File: src/rtl/ps2_pkg.sv
// ps2_pkg: shared PS/2 prefix codes, event field indices and receiver FSM states
package ps2_pkg;
    localparam logic [7:0] PS2_BREAK_PREFIX = 8'hF0;
    localparam logic [7:0] PS2_EXT_PREFIX = 8'hE0;
    localparam int PS2_BREAK_BIT = 8;
    localparam int PS2_EXT_BIT = 9;
    typedef enum logic [1:0] {IDLE, DATA, PARITY, STOP} ps2_state_e;
endpackage

File: src/rtl/ps2_line_filter.sv
// ps2_line_filter: 2-flop synchroniser plus saturating glitch filter for one raw PS/2 line
module ps2_line_filter #(
    parameter int FILTER_LEN = 8
) (
    input  logic clk,
    input  logic reset_n,
    input  logic raw,
    output logic level
);
    localparam int CW = $clog2(FILTER_LEN + 1);
    logic [1:0] sync_q;
    logic level_q, level_d, disagree, flip;
    logic [CW-1:0] cnt_q, cnt_d;
    always_comb begin
        disagree = sync_q[1] != level_q;
        flip = disagree && cnt_q == CW'(FILTER_LEN - 1);
        cnt_d = (disagree && !flip) ? cnt_q + 1'b1 : '0;
        level_d = flip ? sync_q[1] : level_q;
    end
    always_ff @(posedge clk) begin
        if (!reset_n) begin
            sync_q <= 2'b11;
            level_q <= 1'b1;
            cnt_q <= '0;
        end else begin
            sync_q <= {sync_q[0], raw};
            level_q <= level_d;
            cnt_q <= cnt_d;
        end
    end
    assign level = level_q;
endmodule

File: src/rtl/ps2_frame_receiver.sv
// ps2_frame_receiver: filters PS/2 lines, deframes 11-bit frames and emits key events with E0/F0 flags
module ps2_frame_receiver
    import ps2_pkg::*;
#(
    parameter int FILTER_LEN = 8,
    parameter int TIMEOUT_CYCLES = 50000
) (
    input  logic       clk,
    input  logic       reset_n,
    input  logic       ps2_clk,
    input  logic       ps2_data,
    output logic [9:0] data_out,
    output logic       ready,
    output logic       frame_err
);
    localparam int WW = $clog2(TIMEOUT_CYCLES + 1);
    logic clk_f, data_f, clk_prev_q, sample, timeout, good;
    ps2_state_e state_q, state_d;
    logic [2:0] bit_cnt_q, bit_cnt_d;
    logic [7:0] shift_q, shift_d;
    logic parity_q, parity_d, ready_q, ready_d, err_q, err_d, brk_q, brk_d, ext_q, ext_d;
    logic [WW-1:0] wd_q, wd_d;
    logic [9:0] data_out_q, data_out_d;
    ps2_line_filter #(.FILTER_LEN(FILTER_LEN)) u_clk_filt (.clk(clk), .reset_n(reset_n), .raw(ps2_clk), .level(clk_f));
    ps2_line_filter #(.FILTER_LEN(FILTER_LEN)) u_data_filt (.clk(clk), .reset_n(reset_n), .raw(ps2_data), .level(data_f));
    // A sample event in the expiry cycle suppresses the timeout
    assign sample = clk_prev_q && !clk_f;
    assign timeout = state_q != IDLE && !sample && wd_q >= WW'(TIMEOUT_CYCLES - 1);
    assign good = data_f && (^shift_q ^ parity_q);
    always_comb begin
        state_d = state_q;
        bit_cnt_d = bit_cnt_q;
        shift_d = shift_q;
        parity_d = parity_q;
        data_out_d = data_out_q;
        ready_d = 1'b0;
        err_d = 1'b0;
        brk_d = brk_q;
        ext_d = ext_q;
        if (timeout) begin
            state_d = IDLE;
            err_d = 1'b1;
            brk_d = 1'b0;
            ext_d = 1'b0;
        end else if (sample) begin
            case (state_q)
                IDLE: begin
                    state_d = data_f ? IDLE : DATA;
                    bit_cnt_d = '0;
                end
                DATA: begin
                    shift_d = {data_f, shift_q[7:1]};
                    bit_cnt_d = bit_cnt_q + 3'd1;
                    state_d = bit_cnt_q == 3'd7 ? PARITY : DATA;
                end
                PARITY: begin
                    parity_d = data_f;
                    state_d = STOP;
                end
                STOP: begin
                    state_d = IDLE;
                    if (!good) begin
                        err_d = 1'b1;
                        brk_d = 1'b0;
                        ext_d = 1'b0;
                    end else if (shift_q == PS2_BREAK_PREFIX) begin
                        brk_d = 1'b1;
                    end else if (shift_q == PS2_EXT_PREFIX) begin
                        ext_d = 1'b1;
                    end else begin
                        data_out_d[7:0] = shift_q;
                        data_out_d[PS2_BREAK_BIT] = brk_q;
                        data_out_d[PS2_EXT_BIT] = ext_q;
                        ready_d = 1'b1;
                        brk_d = 1'b0;
                        ext_d = 1'b0;
                    end
                end
            endcase
        end
        wd_d = state_d == IDLE ? '0 : sample ? WW'(1) : wd_q + 1'b1;
    end
    always_ff @(posedge clk) begin
        if (!reset_n) begin
            clk_prev_q <= 1'b1;
            state_q <= IDLE;
            bit_cnt_q <= '0;
            shift_q <= '0;
            parity_q <= 1'b0;
            wd_q <= '0;
            data_out_q <= '0;
            ready_q <= 1'b0;
            err_q <= 1'b0;
            brk_q <= 1'b0;
            ext_q <= 1'b0;
        end else begin
            clk_prev_q <= clk_f;
            state_q <= state_d;
            bit_cnt_q <= bit_cnt_d;
            shift_q <= shift_d;
            parity_q <= parity_d;
            wd_q <= wd_d;
            data_out_q <= data_out_d;
            ready_q <= ready_d;
            err_q <= err_d;
            brk_q <= brk_d;
            ext_q <= ext_d;
        end
    end
    assign data_out = data_out_q;
    assign ready = ready_q;
    assign frame_err = err_q;
endmodule

File: config.mk
export PLATFORM = asap7
export DESIGN_NAME = ps2_frame_receiver
export DESIGN_NICKNAME = d
export VERILOG_FILES = /design/src/rtl/ps2_pkg.sv /design/src/rtl/ps2_line_filter.sv /design/src/rtl/ps2_frame_receiver.sv
export SDC_FILE = /design/constraint.sdc
export NUM_CORES = 1
export LEC_CHECK = 0
export BUFFER_PORTS_ARGS = -buffer_cell BUFx2_ASAP7_75t_R
export CORE_MARGIN = 1.5
export CORE_UTILIZATION = 55
export CORNER = TC
export DETAILED_ROUTE_END_ITERATION = 12
export HOLD_SLACK_MARGIN = 2.0
export MAX_ROUTING_LAYER = M5
export PLACE_DENSITY = 0.75
export SLEW_MARGIN = 20
export SYNTH_ARGS = -nofsm -noshare
export SYNTH_HDL_FRONTEND = slang
export SYNTH_SLANG_ARGS = --single-unit
export TNS_END_PERCENT = 10
File: constraint.sdc
# times in ps, capacitances in fF
create_clock -name clk -period 890 [get_ports clk]
set_input_delay 44.5 -clock clk [delete_from_list [all_inputs] [get_ports clk]]
set_output_delay 44.5 -clock clk [all_outputs]
set_load 10 [all_outputs]
File: asap7_excerpts/config.mk
# Some lines of asap7/config.mk
# A value set with ?= is a default, which the design's own settings replace.
export DONT_USE_CELLS          = *x1p*_ASAP7* *xp*_ASAP7*
export DONT_USE_CELLS          += SDF* ICG*
export MIN_ROUTING_LAYER       ?= M2
export MIN_CLK_ROUTING_LAYER   ?= M4
export MAX_ROUTING_LAYER       ?= M7
File: asap7_excerpts/tech.lef
# Some lines of asap7/lef/asap7_tech_1x_201209.lef
LAYER M1
  TYPE ROUTING ;
  DIRECTION VERTICAL ;
  PITCH 0.036 ;
  WIDTH 0.018 ;
END M1
LAYER M2
  TYPE ROUTING ;
  DIRECTION HORIZONTAL ;
  WIDTH 0.018 ;
  PITCH 0.045 0.036 ;
END M2
LAYER M3
  TYPE ROUTING ;
  DIRECTION VERTICAL ;
  PITCH 0.036 ;
  WIDTH 0.018 ;
END M3
LAYER M4
  TYPE ROUTING ;
  DIRECTION HORIZONTAL ;
  PITCH 0.048 ;
  WIDTH 0.024 ;
END M4
LAYER M5
  TYPE ROUTING ;
  DIRECTION VERTICAL ;
  PITCH 0.048 ;
  WIDTH 0.024 ;
END M5
LAYER M6
  TYPE ROUTING ;
  DIRECTION HORIZONTAL ;
  PITCH 0.064 ;
  WIDTH 0.032 ;
END M6
LAYER M7
  TYPE ROUTING ;
  DIRECTION VERTICAL ;
  PITCH 0.064 ;
  WIDTH 0.032 ;
  TYPE ROUTING ;
  DIRECTION VERTICAL ;
END M7
# Some lines of asap7/lef/asap7sc7p5t_28_R_1x_220121a.lef
SITE asap7sc7p5t
  CLASS CORE ;
  SIZE 0.054 BY 0.270 ;
END asap7sc7p5t
File: asap7_excerpts/setRC.tcl
# Some lines of asap7/setRC.tcl
# kohm/um and fF/um, for estimates until the routed wires are extracted.
set_layer_rc -layer M2 -resistance 4.62311E-02 -capacitance 1.84542E-01
set_layer_rc -layer M3 -resistance 3.63251E-02 -capacitance 1.53955E-01
set_layer_rc -layer M4 -resistance 2.03083E-02 -capacitance 1.89434E-01
set_layer_rc -layer M5 -resistance 1.93005E-02 -capacitance 1.71593E-01
set_layer_rc -layer M6 -resistance 1.18619E-02 -capacitance 1.76146E-01
set_layer_rc -layer M7 -resistance 1.25311E-02 -capacitance 1.47030E-01
set_wire_rc -signal -resistance 3.23151E-02 -capacitance 1.73323E-01
set_wire_rc -clock -resistance 5.13971E-02 -capacitance 1.44549E-01
File: asap7_excerpts/cells.lib
/* An excerpt, not the whole library; the values are those that the flow read. It holds, for a
   selection of cell families, the type with the most total area after synthesis of the first run.
   It also covers part of the worst setup path after synthesis of the first run. Some of that path's
   arcs have their delay table, with only the index points near the path's slews and loads. Of an
   arc's conditions, only those that set its delay on the path are kept. The other tables are
   samples, cut to their first index points. Units and nominal conditions, the same in each file,
   are given once. Other cells, attributes and tables are omitted. */
/* asap7/lib/NLDM/asap7sc7p5t_OA_RVT_TT_nldm_211120.lib.gz */
library (asap7sc7p5t_OA_RVT_TT_nldm_211120) {
  delay_model : table_lookup;
  capacitive_load_unit (1,ff);
  leakage_power_unit : "1pW";
  time_unit : "1ps";
  voltage_unit : "1V";
  input_threshold_pct_fall : 50;
  input_threshold_pct_rise : 50;
  nom_temperature : 25;
  nom_voltage : 0.7;
  output_threshold_pct_fall : 50;
  output_threshold_pct_rise : 50;
  slew_lower_threshold_pct_fall : 10;
  slew_lower_threshold_pct_rise : 10;
  slew_upper_threshold_pct_fall : 90;
  slew_upper_threshold_pct_rise : 90;
  operating_conditions (PVT_0P7V_25C) {
    process : 1;
    temperature : 25;
    voltage : 0.7;
  }
  power_lut_template (power_template_7x7_x1) {
    variable_1 : input_transition_time;
    variable_2 : total_output_net_capacitance;
  }
  cell (OA211x2_ASAP7_75t_R) {
    area : 0.11664;
    leakage_power () {
      value : 158.446;
    }
    pin (Y) {
      direction : output;
      function : "(A1 * B * C) + (A2 * B * C)";
      internal_power () {
        related_pin : "C";
        when : "(!A1 * A2 * B)";
        rise_power (power_template_7x7_x1) {
          index_1 ("5, 10");
          index_2 ("1.44, 2.88, 5.76");
          values ( \
            "0.182451, 0.188444, 0.196101", \
            "0.18054, 0.186668, 0.194851" \
          );
        }
      }
    }
    pin (A1) {
      direction : input;
      capacitance : 0.488092;
    }
    pin (A2) {
      direction : input;
      capacitance : 0.516908;
    }
    pin (B) {
      direction : input;
      capacitance : 0.393812;
    }
    pin (C) {
      direction : input;
      capacitance : 0.404454;
    }
  }
}
/* asap7/lib/NLDM/asap7sc7p5t_SEQ_RVT_TT_nldm_220123.lib */
library (asap7sc7p5t_SEQ_RVT_TT_nldm_220123) {
  lu_table_template (delay_template_7x7) {
    variable_1 : input_net_transition;
    variable_2 : total_output_net_capacitance;
  }
  power_lut_template (passive_power_template_7x1) {
    variable_1 : input_transition_time;
  }
  cell (DFFHQNx1_ASAP7_75t_R) {
    area : 0.2916;
    leakage_power () {
      value : 229.737;
    }
    pin (QN) {
      direction : output;
      function : "IQN";
      timing () {
        related_pin : "CLK";
        timing_sense : non_unate;
        timing_type : rising_edge;
        cell_fall (delay_template_7x7) {
          index_1 ("5, 10");
          index_2 ("2.88, 5.76, 11.52");
          values ( \
            "58.9449, 71.3712, 92.0028", \
            "60.6831, 73.1098, 93.7363" \
          );
        }
      }
    }
    pin (CLK) {
      direction : input;
      capacitance : 0.474736;
      internal_power () {
        when : "(!D * !QN)";
        fall_power (passive_power_template_7x1) {
          index_1 ("5, 10, 20");
          values ( \
            "0.573837, 0.570405, 0.564506" \
          );
        }
      }
    }
    pin (D) {
      direction : input;
      capacitance : 0.558822;
    }
    ff (IQN,IQNN) {
      clocked_on : "CLK";
      next_state : "!D";
    }
  }
}
/* asap7/lib/NLDM/asap7sc7p5t_SIMPLE_RVT_TT_nldm_211120.lib.gz */
library (asap7sc7p5t_SIMPLE_RVT_TT_nldm_211120) {
  lu_table_template (delay_template_7x7_x1) {
    variable_1 : input_net_transition;
    variable_2 : total_output_net_capacitance;
  }
  cell (AND2x4_ASAP7_75t_R) {
    area : 0.1458;
    pin (Y) {
      direction : output;
      function : "(A * B)";
      timing () {
        related_pin : "B";
        timing_sense : positive_unate;
        timing_type : combinational;
        cell_rise (delay_template_7x7_x1) {
          index_1 ("5, 10, 20");
          index_2 ("2.88, 5.76");
          values ( \
            "18.6756, 22.2682", \
            "20.1789, 23.7591", \
            "23.3771, 26.9482" \
          );
        }
      }
    }
    pin (A) {
      direction : input;
      capacitance : 1.02282;
    }
    pin (B) {
      direction : input;
      capacitance : 0.986417;
    }
  }
  cell (NAND2x1_ASAP7_75t_R) {
    area : 0.08748;
    leakage_power () {
      value : 91.2355;
    }
    pin (Y) {
      direction : output;
      function : "(!A) + (!B)";
    }
    pin (A) {
      direction : input;
      capacitance : 0.990183;
    }
    pin (B) {
      direction : input;
      capacitance : 0.990331;
    }
  }
  cell (OR3x1_ASAP7_75t_R) {
    area : 0.08748;
    pin (Y) {
      direction : output;
      function : "(A) + (B) + (C)";
      timing () {
        related_pin : "C";
        timing_sense : positive_unate;
        timing_type : combinational;
        cell_fall (delay_template_7x7_x1) {
          index_1 ("10, 20, 40, 80");
          index_2 ("1.44, 2.88, 5.76, 11.52");
          values ( \
            "32.6708, 38.621, 48.8835, 68.0187", \
            "34.7543, 40.6799, 50.9759, 70.111", \
            "38.4776, 44.4442, 54.7112, 73.8859", \
            "43.9123, 50.0861, 60.5315, 79.814" \
          );
        }
      }
    }
    pin (A) {
      direction : input;
      capacitance : 0.591509;
    }
    pin (B) {
      direction : input;
      capacitance : 0.553062;
    }
    pin (C) {
      direction : input;
      capacitance : 0.553348;
    }
  }
  cell (OR5x1_ASAP7_75t_R) {
    area : 0.11664;
    pin (Y) {
      direction : output;
      function : "(A) + (B) + (C) + (D) + (E)";
      timing () {
        related_pin : "D";
        timing_sense : positive_unate;
        timing_type : combinational;
        cell_fall (delay_template_7x7_x1) {
          index_1 ("20, 40");
          index_2 ("2.88, 5.76");
          values ( \
            "59.6515, 71.5095", \
            "63.1926, 75.0521" \
          );
        }
      }
      timing () {
        related_pin : "E";
        timing_sense : positive_unate;
        timing_type : combinational;
        cell_fall (delay_template_7x7_x1) {
          index_1 ("40, 80");
          index_2 ("2.88, 5.76");
          values ( \
            "63.4548, 75.3126", \
            "68.4875, 80.4544" \
          );
        }
      }
    }
    pin (A) {
      direction : input;
      capacitance : 0.516661;
    }
    pin (B) {
      direction : input;
      capacitance : 0.469667;
    }
    pin (C) {
      direction : input;
      capacitance : 0.468006;
    }
    pin (D) {
      direction : input;
      capacitance : 0.468636;
    }
    pin (E) {
      direction : input;
      capacitance : 0.505944;
    }
  }
  cell (XOR2x2_ASAP7_75t_R) {
    area : 0.16038;
    pin (Y) {
      direction : output;
      function : "(A * !B) + (!A * B)";
      timing () {
        related_pin : "B";
        timing_sense : negative_unate;
        timing_type : combinational;
        when : "A";
        cell_rise (delay_template_7x7_x1) {
          index_1 ("5, 10, 20");
          index_2 ("1.44, 2.88, 5.76");
          values ( \
            "32.5345, 36.3248, 42.84", \
            "34.2749, 38.0655, 44.5554", \
            "37.7394, 41.5295, 48.0387" \
          );
        }
      }
    }
    pin (A) {
      direction : input;
      capacitance : 0.920837;
    }
    pin (B) {
      direction : input;
      capacitance : 0.972031;
    }
  }
}
Use of the excerpt's cells after synthesis of the first run

Instances and area:

| library cell                  | number | area (um^2) |
|---|---|---|
| DFFHQNx1                      | 59     | 17.204 |
| OA211x2                       | 22     | 2.566 |
| NAND2x1                       | 29     | 2.537 |
| XOR2x2                        | 10     | 1.604 |
| OR3x1                         | 15     | 1.312 |
| OR5x1                         | 2      | 0.233 |
| AND2x4                        | 1      | 0.146 |
| types not in the excerpt (15) | 137    | 11.518 |
| total                         | 275    | 37.121 |

Worst setup path after synthesis of the first run, arc by arc

Ideal clock, no wire load.

Kind: register to register
Clock arrival at the launching flip-flop: 0.0 ps

Arcs:

| library cell | timing arc | edges      | input slew (ps) | fanout | output load (fF) | arc delay (ps) | output arrival (ps) |
|---|---|---|---|---|---|---|---|
| DFFHQNx1     | CLK->QN    | rise->fall | 0.0             | 6      | 4.10             | 62.5           | 62.5 |
| OR5x1        | E->Y       | fall->fall | 42.7            | 5      | 3.12             | 64.8           | 127.2 |
| OR5x1        | D->Y       | fall->fall | 33.2            | 4      | 3.06             | 62.7           | 190.0 |
| OR3x1        | C->Y       | fall->fall | 32.8            | 4      | 3.06             | 43.7           | 233.7 |
| OR3x1        | C->Y       | fall->fall | 27.6            | 2      | 1.51             | 36.4           | 270.1 |
| XOR2x2       | B->Y       | fall->rise | 17.7            | 1      | 0.99             | 35.8           | 305.9 |
| AND2x4       | B->Y       | rise->rise | 10.9            | 1      | 0.56             | 17.6           | 323.5 |

Arrival time: 323.5 ps
Data required time: 875.1 ps
Path slack: 551.6 ps

==> impl_metrics.tcl, run 1 <==
set metrics [dict create \
    synth_area_leader_cell "DFFHQNx1" \
    hold_viol 0 \
    setup_viol 0 \
    ys_ff_latch 59 \
    totalWireLength_um 527 \
    p_seq_frac 0.637 \
    place_congestion 0.5341 \
    cts_root_buffer "BUFx2" \
    synth_async_sr_flop_share 0 \
    wire_per_inst_um 1.501 \
    finClkSkew_ps 4.815 \
    start_util 0.5814 \
    cp-end-kind "register" \
    hold_path_startpoint "ps2_data" \
    setup_tns_ps 0 \
    drc 0 \
    syn_inst 275 \
    p_sw_frac 0.2267 \
    clock_path_buffers 2 \
    p_leak_nw 37.69 \
    antennaDiodeCount 0 \
    hold_class "in -> reg" \
    maxSlewHeadroom 0.5515 \
    ios 16 \
    portBuffers 15 \
    n_fill_cell 358 \
    power.net_switching_mw 0.02787 \
    core-area_um2 63.85 \
    synth_fp_nets 279 \
    grt_pass1_wl_um 900 \
    ys_warn_count 1 \
    power_frac_clock 0.346 \
    clkTransAtPathRegs_ps 29 \
    r2r-start "wd_q[0]" \
    grt_use_total 0.07107 \
    cts.sinks 59 \
    drv_cap 0 \
    cts_tree "built" \
    cp-startpoint "wd_q[0]" \
    drive_gt1_frac 0.3106 \
    worst-setup-path-type "reg -> reg" \
    rows 29 \
    dp_hpwl_um 356.5 \
    dr_total_vias 2306 \
    die-area_um2 125.8 \
    postCtsSetupRepairBufs 0 \
    yosysSeqAreaShare 0.4635 \
    required_ps 938 \
    powerDensity_nw_per_um2 3057 \
    worst_hold_slack_ps 12.29 \
    grt_pass1_vias 2119 \
    period_minus_slack_ps 355.8 \
    ys_types 22 \
    grt_max_degree 38 \
    die-width_um 11.22 \
    yosys-top-cells-area "DFFHQNx1 46%, OA211x2 6.9%, NAND2x1 6.8%, AND3x1 6.6%, XOR2x2 4.3%" \
    max_freq_ghz 2.811 \
    ant_nets 0 \
    yosysTopAreaCellShare 0.4635 \
    avgSynthCellArea_um2 0.1350 \
    drtPass1Iterations 3 \
    status "completed" \
    slew_violations 0 \
    viasPerCell 6.570 \
    final_cell_mix "59 x DFFHQNx1, 35 x INVx1, 29 x NAND2x1, 28 x AND3x1, 27 x BUFx2" \
    startpoint_type "register" \
    h-tree-depth 3 \
    synth_top_flop_cell "DFFHQNx1" \
    power.internal_mw 0.09503 \
    clock_latency_ps 60 \
    nets 294 \
    grt_overflow 0 \
    fp.dieH_um 11.22 \
    numCtsBuffers 9 \
    period_share 0.3998 \
    synth_area_um2 37.12 \
    combinationalPowerShare 0.016 \
    ir_drop_mv 0.6662 \
    worstPathArrival_ps 403 \
    drt-initial-drc-count 46 \
    tightest_slew_ps 143.5 \
    mostFrequentLayoutCell "DFFHQNx1" \
    cp_max_fo 6 \
    rsz0062_at_grt "no" \
    area_growth_pct 8.326 \
]
==> power groups by stage <==
stage                     clock network, mW  registers [mW]  logic, mW
after floorplan                           0          0.0818    0.00171
after global placement                    0          0.0818    0.00188
after detailed placement                  0          0.0818    0.00188
after CTS                            0.0434          0.0783    0.00203
after global routing                 0.0462          0.0783    0.00215
final                                0.0426          0.0783    0.00202
==> flip-flops by register name (all words and copies together) (netlist names) <==
signal and flops:
u_clk_filt.sync_q 2, state_q 2, bit_cnt_q 3, u_clk_filt.level 1
ext_q 1, wd_q 16, parity_q 1, u_data_filt.cnt_q 4
u_data_filt.level 1, frame_err 1, data_out 10, shift_q 8
clk_prev_q 1, u_data_filt.sync_q 2, brk_q 1, u_clk_filt.cnt_q 4
ready 1
==> worst paths after layout <==
check                                to  slack, ps  cells after the start
setup / recovery               wd_q[15]        534                      6
hold reg to reg    u_clk_filt.sync_q[1]         43                      1
setup reg to reg               wd_q[15]        534                      6
hold / removal    u_data_filt.sync_q[0]         12                      4
==> metrics by stage <==
stage | util | power, mW | cell area (µm²) | setup WS, ps | instances
finish | 0.6298 | 0.1229 | 40.21 | 534.2 | 351
global placement | 0.6102 | 0.08365 | 38.96 | 540.7 | 335
floorplan | - | 0.08347 | 37.12 | 551.6 | 275
CTS | 0.6298 | 0.1237 | 40.21 | 534.3 | 351
global route | 0.6298 | 0.1267 | 40.21 | 526.0 | 351
detailed placement | 0.6102 | 0.08367 | 38.96 | 535.9 | 335
==> critical path, stage by stage (launching register included) <==
cell	delay (ps)
DFFHQNx1	73
OR5x1	67
OR5x1	66
OR3x1	45
OR3x1	37
XOR2x2	36
AND2x4	18
==> logic make-up after synthesis <==
logic type	Yosys count	synth area share
compound gates	46	0.1390
xor+xnor	16	0.06952
simple gates	106	0.2612
flops	59	0.4635
buf+inv	48	0.06677
==> synth_stat cells, drive strengths merged, types with 5 or more instances <==
cell and instances:
NAND2 29, DFFHQN 59, XOR2 10, AND3 28
BUF 13, AND2 11, XNOR2 6, OR4 13
AO21 5, OAI21 8, INV 35, OR3 15
OA211 22, OA21 8
==> what timing repair did <==
action | CTS | global route
setup endpoints to repair | 0 | 0
hold endpoints to repair | 2 | 0
hold buffers | 2 | 0
gates resized for setup | 0 | 0
==> layout make-up <==
class	count	area [µm²]	area share
inverter	35	1.531	0.03807
tap	58	1.691	0.04206
multi-input combinational	168	17.44	0.4336
clock inverter	2	0.1458	0.003626
clock buffer	12	0.9623	0.02393
sequential	59	17.20	0.4278
timing repair buffer	17	1.239	0.03082
==> metal layers <==
metal	up-vias	global-route usage	wire length, µm
M7	-	-	0
M6	0	-	0
M5	0	0.01657	12
M4	21	0.02824	40
M3	89	0.1032	249
M2	1236	0.1198	224
M1	960	-	-
No activity file was read; power rests on OpenSTA's default activity.
==> run 2: changes to the inputs <==
- ABC_AREA: unset -> 1
- PLACE_DENSITY: 0.75 -> 0.78
- clock period: 890 -> 290 ps (I/O delays scaled with it)
==> impl_metrics.tcl, run 2 <==
set metrics [dict create \
    status "completed" \
    tightest_slew_ps 110.0 \
    clock_latency_ps 63 \
    r2r-start "shift_q[0]" \
    ir_drop_mv 2.657 \
    final_cell_mix "59 x DFFHQNx1, 54 x INVx1, 32 x BUFx2, 30 x NAND2x1, 25 x OAI21x1" \
    viasPerCell 5.639 \
    synth_area_um2 43.93 \
    cts.sinks 59 \
    largest_reg_flops 16 \
    grt_pass1_wl_mm 1.048 \
    cp-end-kind "register" \
    drive_gt1_frac 0.3879 \
    portBuffers 15 \
    period_share 0.9796 \
    p_leak_nw 51.50 \
    slew_violations 0 \
    synth_fp_nets 331 \
    wl_m2_um 229 \
    hold_class "in -> reg" \
    cp_top_family "simple AND/OR/NAND/NOR gates" \
    grt_pass1_vias 2596 \
    numCtsBuffers 9 \
    cp_max_fo 8 \
    grt_use_total 0.07502 \
    yosysTopAreaCellShare 0.3916 \
    hold_viol 0 \
    drt-initial-drc-count 67 \
    top_register "wd_q" \
    dp_hpwl_um 455.2 \
    cts_root_buffer "BUFx2" \
    h-tree-depth 3 \
    dr_total_vias 2498 \
    totalWireLength_um 583 \
    crit_buf_inv 1 \
    hold_path_startpoint "reset_n" \
    setup_viol 0 \
    reg2reg_depth 10 \
    max_freq_ghz 3.520 \
    die-width_um 11.94 \
    clock_path_buffers 2 \
    layout.cell_area.non_filler_um2 50.07 \
    worst-setup-path-type "reg -> reg" \
    drc 0 \
    wire_per_inst_um 1.316 \
    required_ps 340 \
    ys_types 32 \
    syn_inst 327 \
    worst_hold_slack_ps 12.01 \
    period_minus_slack_ps 284.1 \
    yosys-top-cells-count "59 x DFFHQNx1, 54 x INVx1, 30 x NAND2x1" \
    worstPathArrival_ps 334 \
    m4_length_um 27 \
    area_growth_pct 13.97 \
    cts_tree "built" \
    synth.most_common_cell "DFFHQNx1" \
    fp.dieH_um 11.94 \
    maxSlewHeadroom 0.6564 \
    finClkSkew_ps 6.632 \
    mostFrequentLayoutCell "DFFHQNx1" \
    clkTransAtPathRegs_ps 30 \
    crit_slowest_cell "DFFHQNx1" \
    holdPathStages 4 \
    ios 16 \
    place_congestion 0.5447 \
    start_util 0.5707 \
    rows 32 \
    avgSynthCellArea_um2 0.1343 \
    slowest_delay_ps 71 \
    powerDensity_nw_per_um2 8770 \
    grt_max_degree 32 \
    r2r-end "data_out[6]" \
    ys_ff_latch 59 \
    m3_length_um 306 \
    die-area_um2 142.5 \
    rsz0062_at_grt "yes" \
    n_fill_cell 378 \
    total_power_mw 0.4391 \
    yosysSeqAreaShare 0.3916 \
    yosys-top-cells-area "DFFHQNx1 39%, OAI21x1 6.6%, NAND2x1 6.0%, INVx1 5.4%, XOR2x2 5.1%" \
    ys_warn_count 1 \
    dpl_cell_area_um2 47.52 \
    core-area_um2 76.98 \
    grt_overflow 0 \
    drtPass1Iterations 4 \
    rrSetupSlack_ps 6 \
    synth_top_flop_cell "DFFHQNx1" \
    path_cells "XNOR2x2, NOR2x1, OAI21x1, NAND2x1, OAI21x1, NOR2x2, NAND2x2, BUFx6f, AND2x2, NOR2x2" \
    nets 378 \
    ant_nets 0 \
    synth_area_leader_cell "DFFHQNx1" \
    antennaDiodeCount 0 \
    holdPathEnd "frame_err" \
    synth_async_sr_flop_share 0 \
    drv_cap 0 \
    startpoint_type "register" \
]
==> run 2: changes by cell type after synthesis, moves of 4 or more <==
| cell | previous run | this run |
|---|---|---|
| NOR2x1 | 0 | 24 |
| XOR2x2 | 10 | 14 |
| OR3x1 | 15 | 2 |
| OAI21x1 | 8 | 25 |
| INVx1 | 35 | 54 |
| AOI21x1 | 1 | 8 |
| BUFx2 | 13 | 3 |
| AND2x2 | 10 | 17 |
| OR4x1 | 13 | 1 |
| OA211x2 | 22 | 11 |
| AND3x1 | 28 | 10 |
| AND2x4 | 1 | 14 |
| NOR2x2 | 0 | 15 |
==> run 2: worst min-delay path, stage by stage <==
cell	delay (ps)
BUFx2	15
BUFx2	19
INVx1	25
AOI21x1	16
==> run 2: layout make-up <==
class | count | area, µm² | share of cell area
Inverter | 56 | 2.493 | 0.04980
Timing Repair Buffer | 44 | 3.703 | 0.07397
Tap cell | 64 | 1.866 | 0.03727
Clock buffer | 14 | 1.604 | 0.03203
Multi-Input combinational cell | 204 | 23.05 | 0.4604
Sequential cell | 59 | 17.20 | 0.3436
Clock inverter | 2 | 0.1458 | 0.002912
==> run 2: timing repair <==
action	4_1_cts	5_1_grt
hold buffers	7	0
hold endpoints to repair	6	0
gates resized for setup	0	4
setup buffers	0	2
setup endpoints to repair	0	20
==> run 2: how the worst max path moves through the flow <==
stage	from	end	slack (ps)	cells after the start
after floorplan	shift_q[2]	data_out[4]	2	10
after global placement	wd_q[0]	wd_q[9]	11	9
after detailed placement	shift_q[0]	data_out[8]	6	10
after CTS	shift_q[3]	data_out[8]	3	10
after global routing	shift_q[3]	data_out[8]	-3	10
final	shift_q[0]	data_out[6]	6	10
==> run 2: layer usage <==
| layer | share of wire | global-route usage |
|---|---|---|
| M2 | 0.39 | 0.1107 |
| M3 | 0.52 | 0.1249 |
| M4 | 0.046 | 0.02003 |
| M5 | 0.033 | 0.02387 |
| M6 | 0 | - |
| M7 | 0 | - |
==> run 2: cells by family after synthesis <==
| kind of cell | count (synthesis) | synth area share |
|---|---|---|
| flip-flops | 59 | 0.3916 |
| AND/OR/NAND/NOR | 125 | 0.2987 |
| buffers and inverters | 64 | 0.08364 |
| XOR/XNOR | 20 | 0.07401 |
| AO/OA/AOI/OAI | 59 | 0.1520 |
==> run 2: where the power goes <==
part	internal, mW	total, mW	switching (mW)
combinational	0.00456	0.0115	0.00689
sequential	0.240	0.240	0.000647
clock	0.0979	0.187	0.0895
==> run 2: stage by stage <==
stage	util	cells	setup TNS (ps)	worst slack, ps
floorplan	-	327	0	1.991
global placement	0.6172	418	0	11.32
detailed placement	0.6172	418	0	5.644
CTS	0.6466	441	0	2.780
global route	0.6504	443	-17.00	-3.245
finish	0.6504	443	0	5.904
==> run 3: changes to the inputs <==
- CORE_ASPECT_RATIO: unset -> 2
- PLACE_DENSITY: 0.78 -> 0.75
- clock period: 290 -> 306 ps (I/O delays scaled with it)
==> impl_metrics.tcl, run 3 (synthesized netlist as in run 2, its figures left out) <==
set metrics [dict create \
    wire_per_inst_um 1.318 \
    setup_viol 0 \
    postCtsSetupRepairBufs 0 \
    die-width_um 9.319 \
    antennaDiodeCount 0 \
    hold_path_startpoint "ps2_clk" \
    area_growth_pct 13.37 \
    rows 46 \
    clock_latency_ps 62 \
    cts_root_buffer "BUFx4" \
    h-tree-depth 3 \
    drt-initial-drc-count 36 \
    utilization 0.6402 \
    cts_hold_buffers 5 \
    startpoint_type "register" \
    ir_drop_mv 2.704 \
    p_leak_nw 48.96 \
    post_cts_resized 0 \
    nets 363 \
    place_congestion 0.5394 \
    drive_gt1_frac 0.3626 \
    drc 0 \
    period_minus_slack_ps 288.4 \
    powerDensity_nw_per_um2 8832 \
    mostFrequentLayoutCell "DFFHQNx1" \
    top_register "wd_q" \
    worst_hold_slack_ps 10.41 \
    die-area_um2 145.7 \
    grt_max_degree 32 \
    core-area_um2 77.80 \
    grt_pass1_wl_mm 1.036 \
    period_share 0.9423 \
    cp_max_fo 8 \
    slew_violations 0 \
    clkTransAtPathRegs_ps 20 \
    dp_hpwl_um 471.1 \
    drv_cap 0 \
    start_util 0.5647 \
    worstPathArrival_ps 337 \
    cts.sinks 59 \
    maxSlewHeadroom 0.6594 \
    fp.dieH_um 15.64 \
    grt_use_total 0.07140 \
    hold_class "in -> reg" \
    grt_overflow 0 \
    rsz0062_at_grt "no" \
    max_freq_ghz 3.468 \
    viasPerCell 5.371 \
    ios 16 \
    ant_nets 0 \
    portBuffers 15 \
    r2r-start "shift_q[1]" \
    clock_path_buffers 2 \
    dr_total_vias 2449 \
    cp-startpoint "shift_q[1]" \
    n_fill_cell 407 \
    grt_pass1_vias 2517 \
    setup_tns_ps 0 \
    finClkSkew_ps 4.209 \
    largest_reg_flops 16 \
    required_ps 355 \
    worst-setup-path-type "reg -> reg" \
    tightest_slew_ps 109.0 \
    totalWireLength_um 601 \
    cp-end-kind "register" \
    hold_viol 0 \
    drtPass1Iterations 2 \
    cts_tree "built" \
    status "completed" \
    final_cell_mix "59 x DFFHQNx1, 54 x INVx1, 30 x NAND2x1, 25 x OAI21x1, 24 x NOR2x1" \
    numCtsBuffers 9 \
]
run 3: worst max-delay path, cell delays in order, from the launching register on:
cell      delay [ps]
DFFHQNx1          74
XOR2x1            35
NOR2x1            20
OAI21x1           21
NAND2x1           13
OAI21x1           21
NOR2x2            16
NAND2x2           14
BUFx3             30
OAI21x1           18
NOR2x2            13
run 3: final timing paths:
path / endpoint / slack (ps) / depth (start not counted)
hold reg to reg: u_clk_filt.sync_q[1] / 43 / 1
hold / removal: u_clk_filt.sync_q[0] / 10 / 4
setup reg to reg: data_out[7] / 18 / 10
setup / recovery: data_out[7] / 18 / 10
run 3: cell type report:
| class | instances | area [µm²] | area share |
|---|---|---|---|
| Inverter | 56 | 2.493 | 0.05006 |
| Tap cell | 92 | 2.683 | 0.05386 |
| Clock inverter | 2 | 0.1458 | 0.002927 |
| Multi-Input combinational cell | 204 | 23.05 | 0.4628 |
| Clock buffer | 14 | 1.866 | 0.03747 |
| Sequential cell | 59 | 17.20 | 0.3454 |
| Timing Repair Buffer | 29 | 2.362 | 0.04742 |
run 3: report_power, final:
| group | total (mW) | switching (mW) | internal [mW] |
|---|---|---|---|
| combinational | 0.0105 | 0.00647 | 0.00400 |
| sequential | 0.228 | 0.000629 | 0.228 |
| clock | 0.201 | 0.0847 | 0.116 |
| total | 0.440 | 0.0918 | 0.348 |
run 3: stage by stage:
| step | setup WS, ps | total power [mW] | instances | cell area [µm²] |
|---|---|---|---|---|
| floorplan | 17.99 | 0.2474 | 327 | 43.93 |
| global placement | 20.10 | 0.2472 | 435 | 47.43 |
| detailed placement | 15.91 | 0.2474 | 435 | 47.43 |
| CTS | 17.49 | 0.4417 | 456 | 49.81 |
| global route | 5.949 | 0.4501 | 456 | 49.81 |
| finish | 17.65 | 0.4399 | 456 | 49.81 |
run 3: layer usage:
layer  wire (µm)  vias up  share of wire  GRT usage
M1             -     1077              -          -
M2           200     1318           0.33    0.08586
M3           359       35           0.60     0.1329
M4            19       19          0.032    0.01977
M5            22        0          0.037    0.02412
M6             0        0              0          -
M7             0        -              0          -
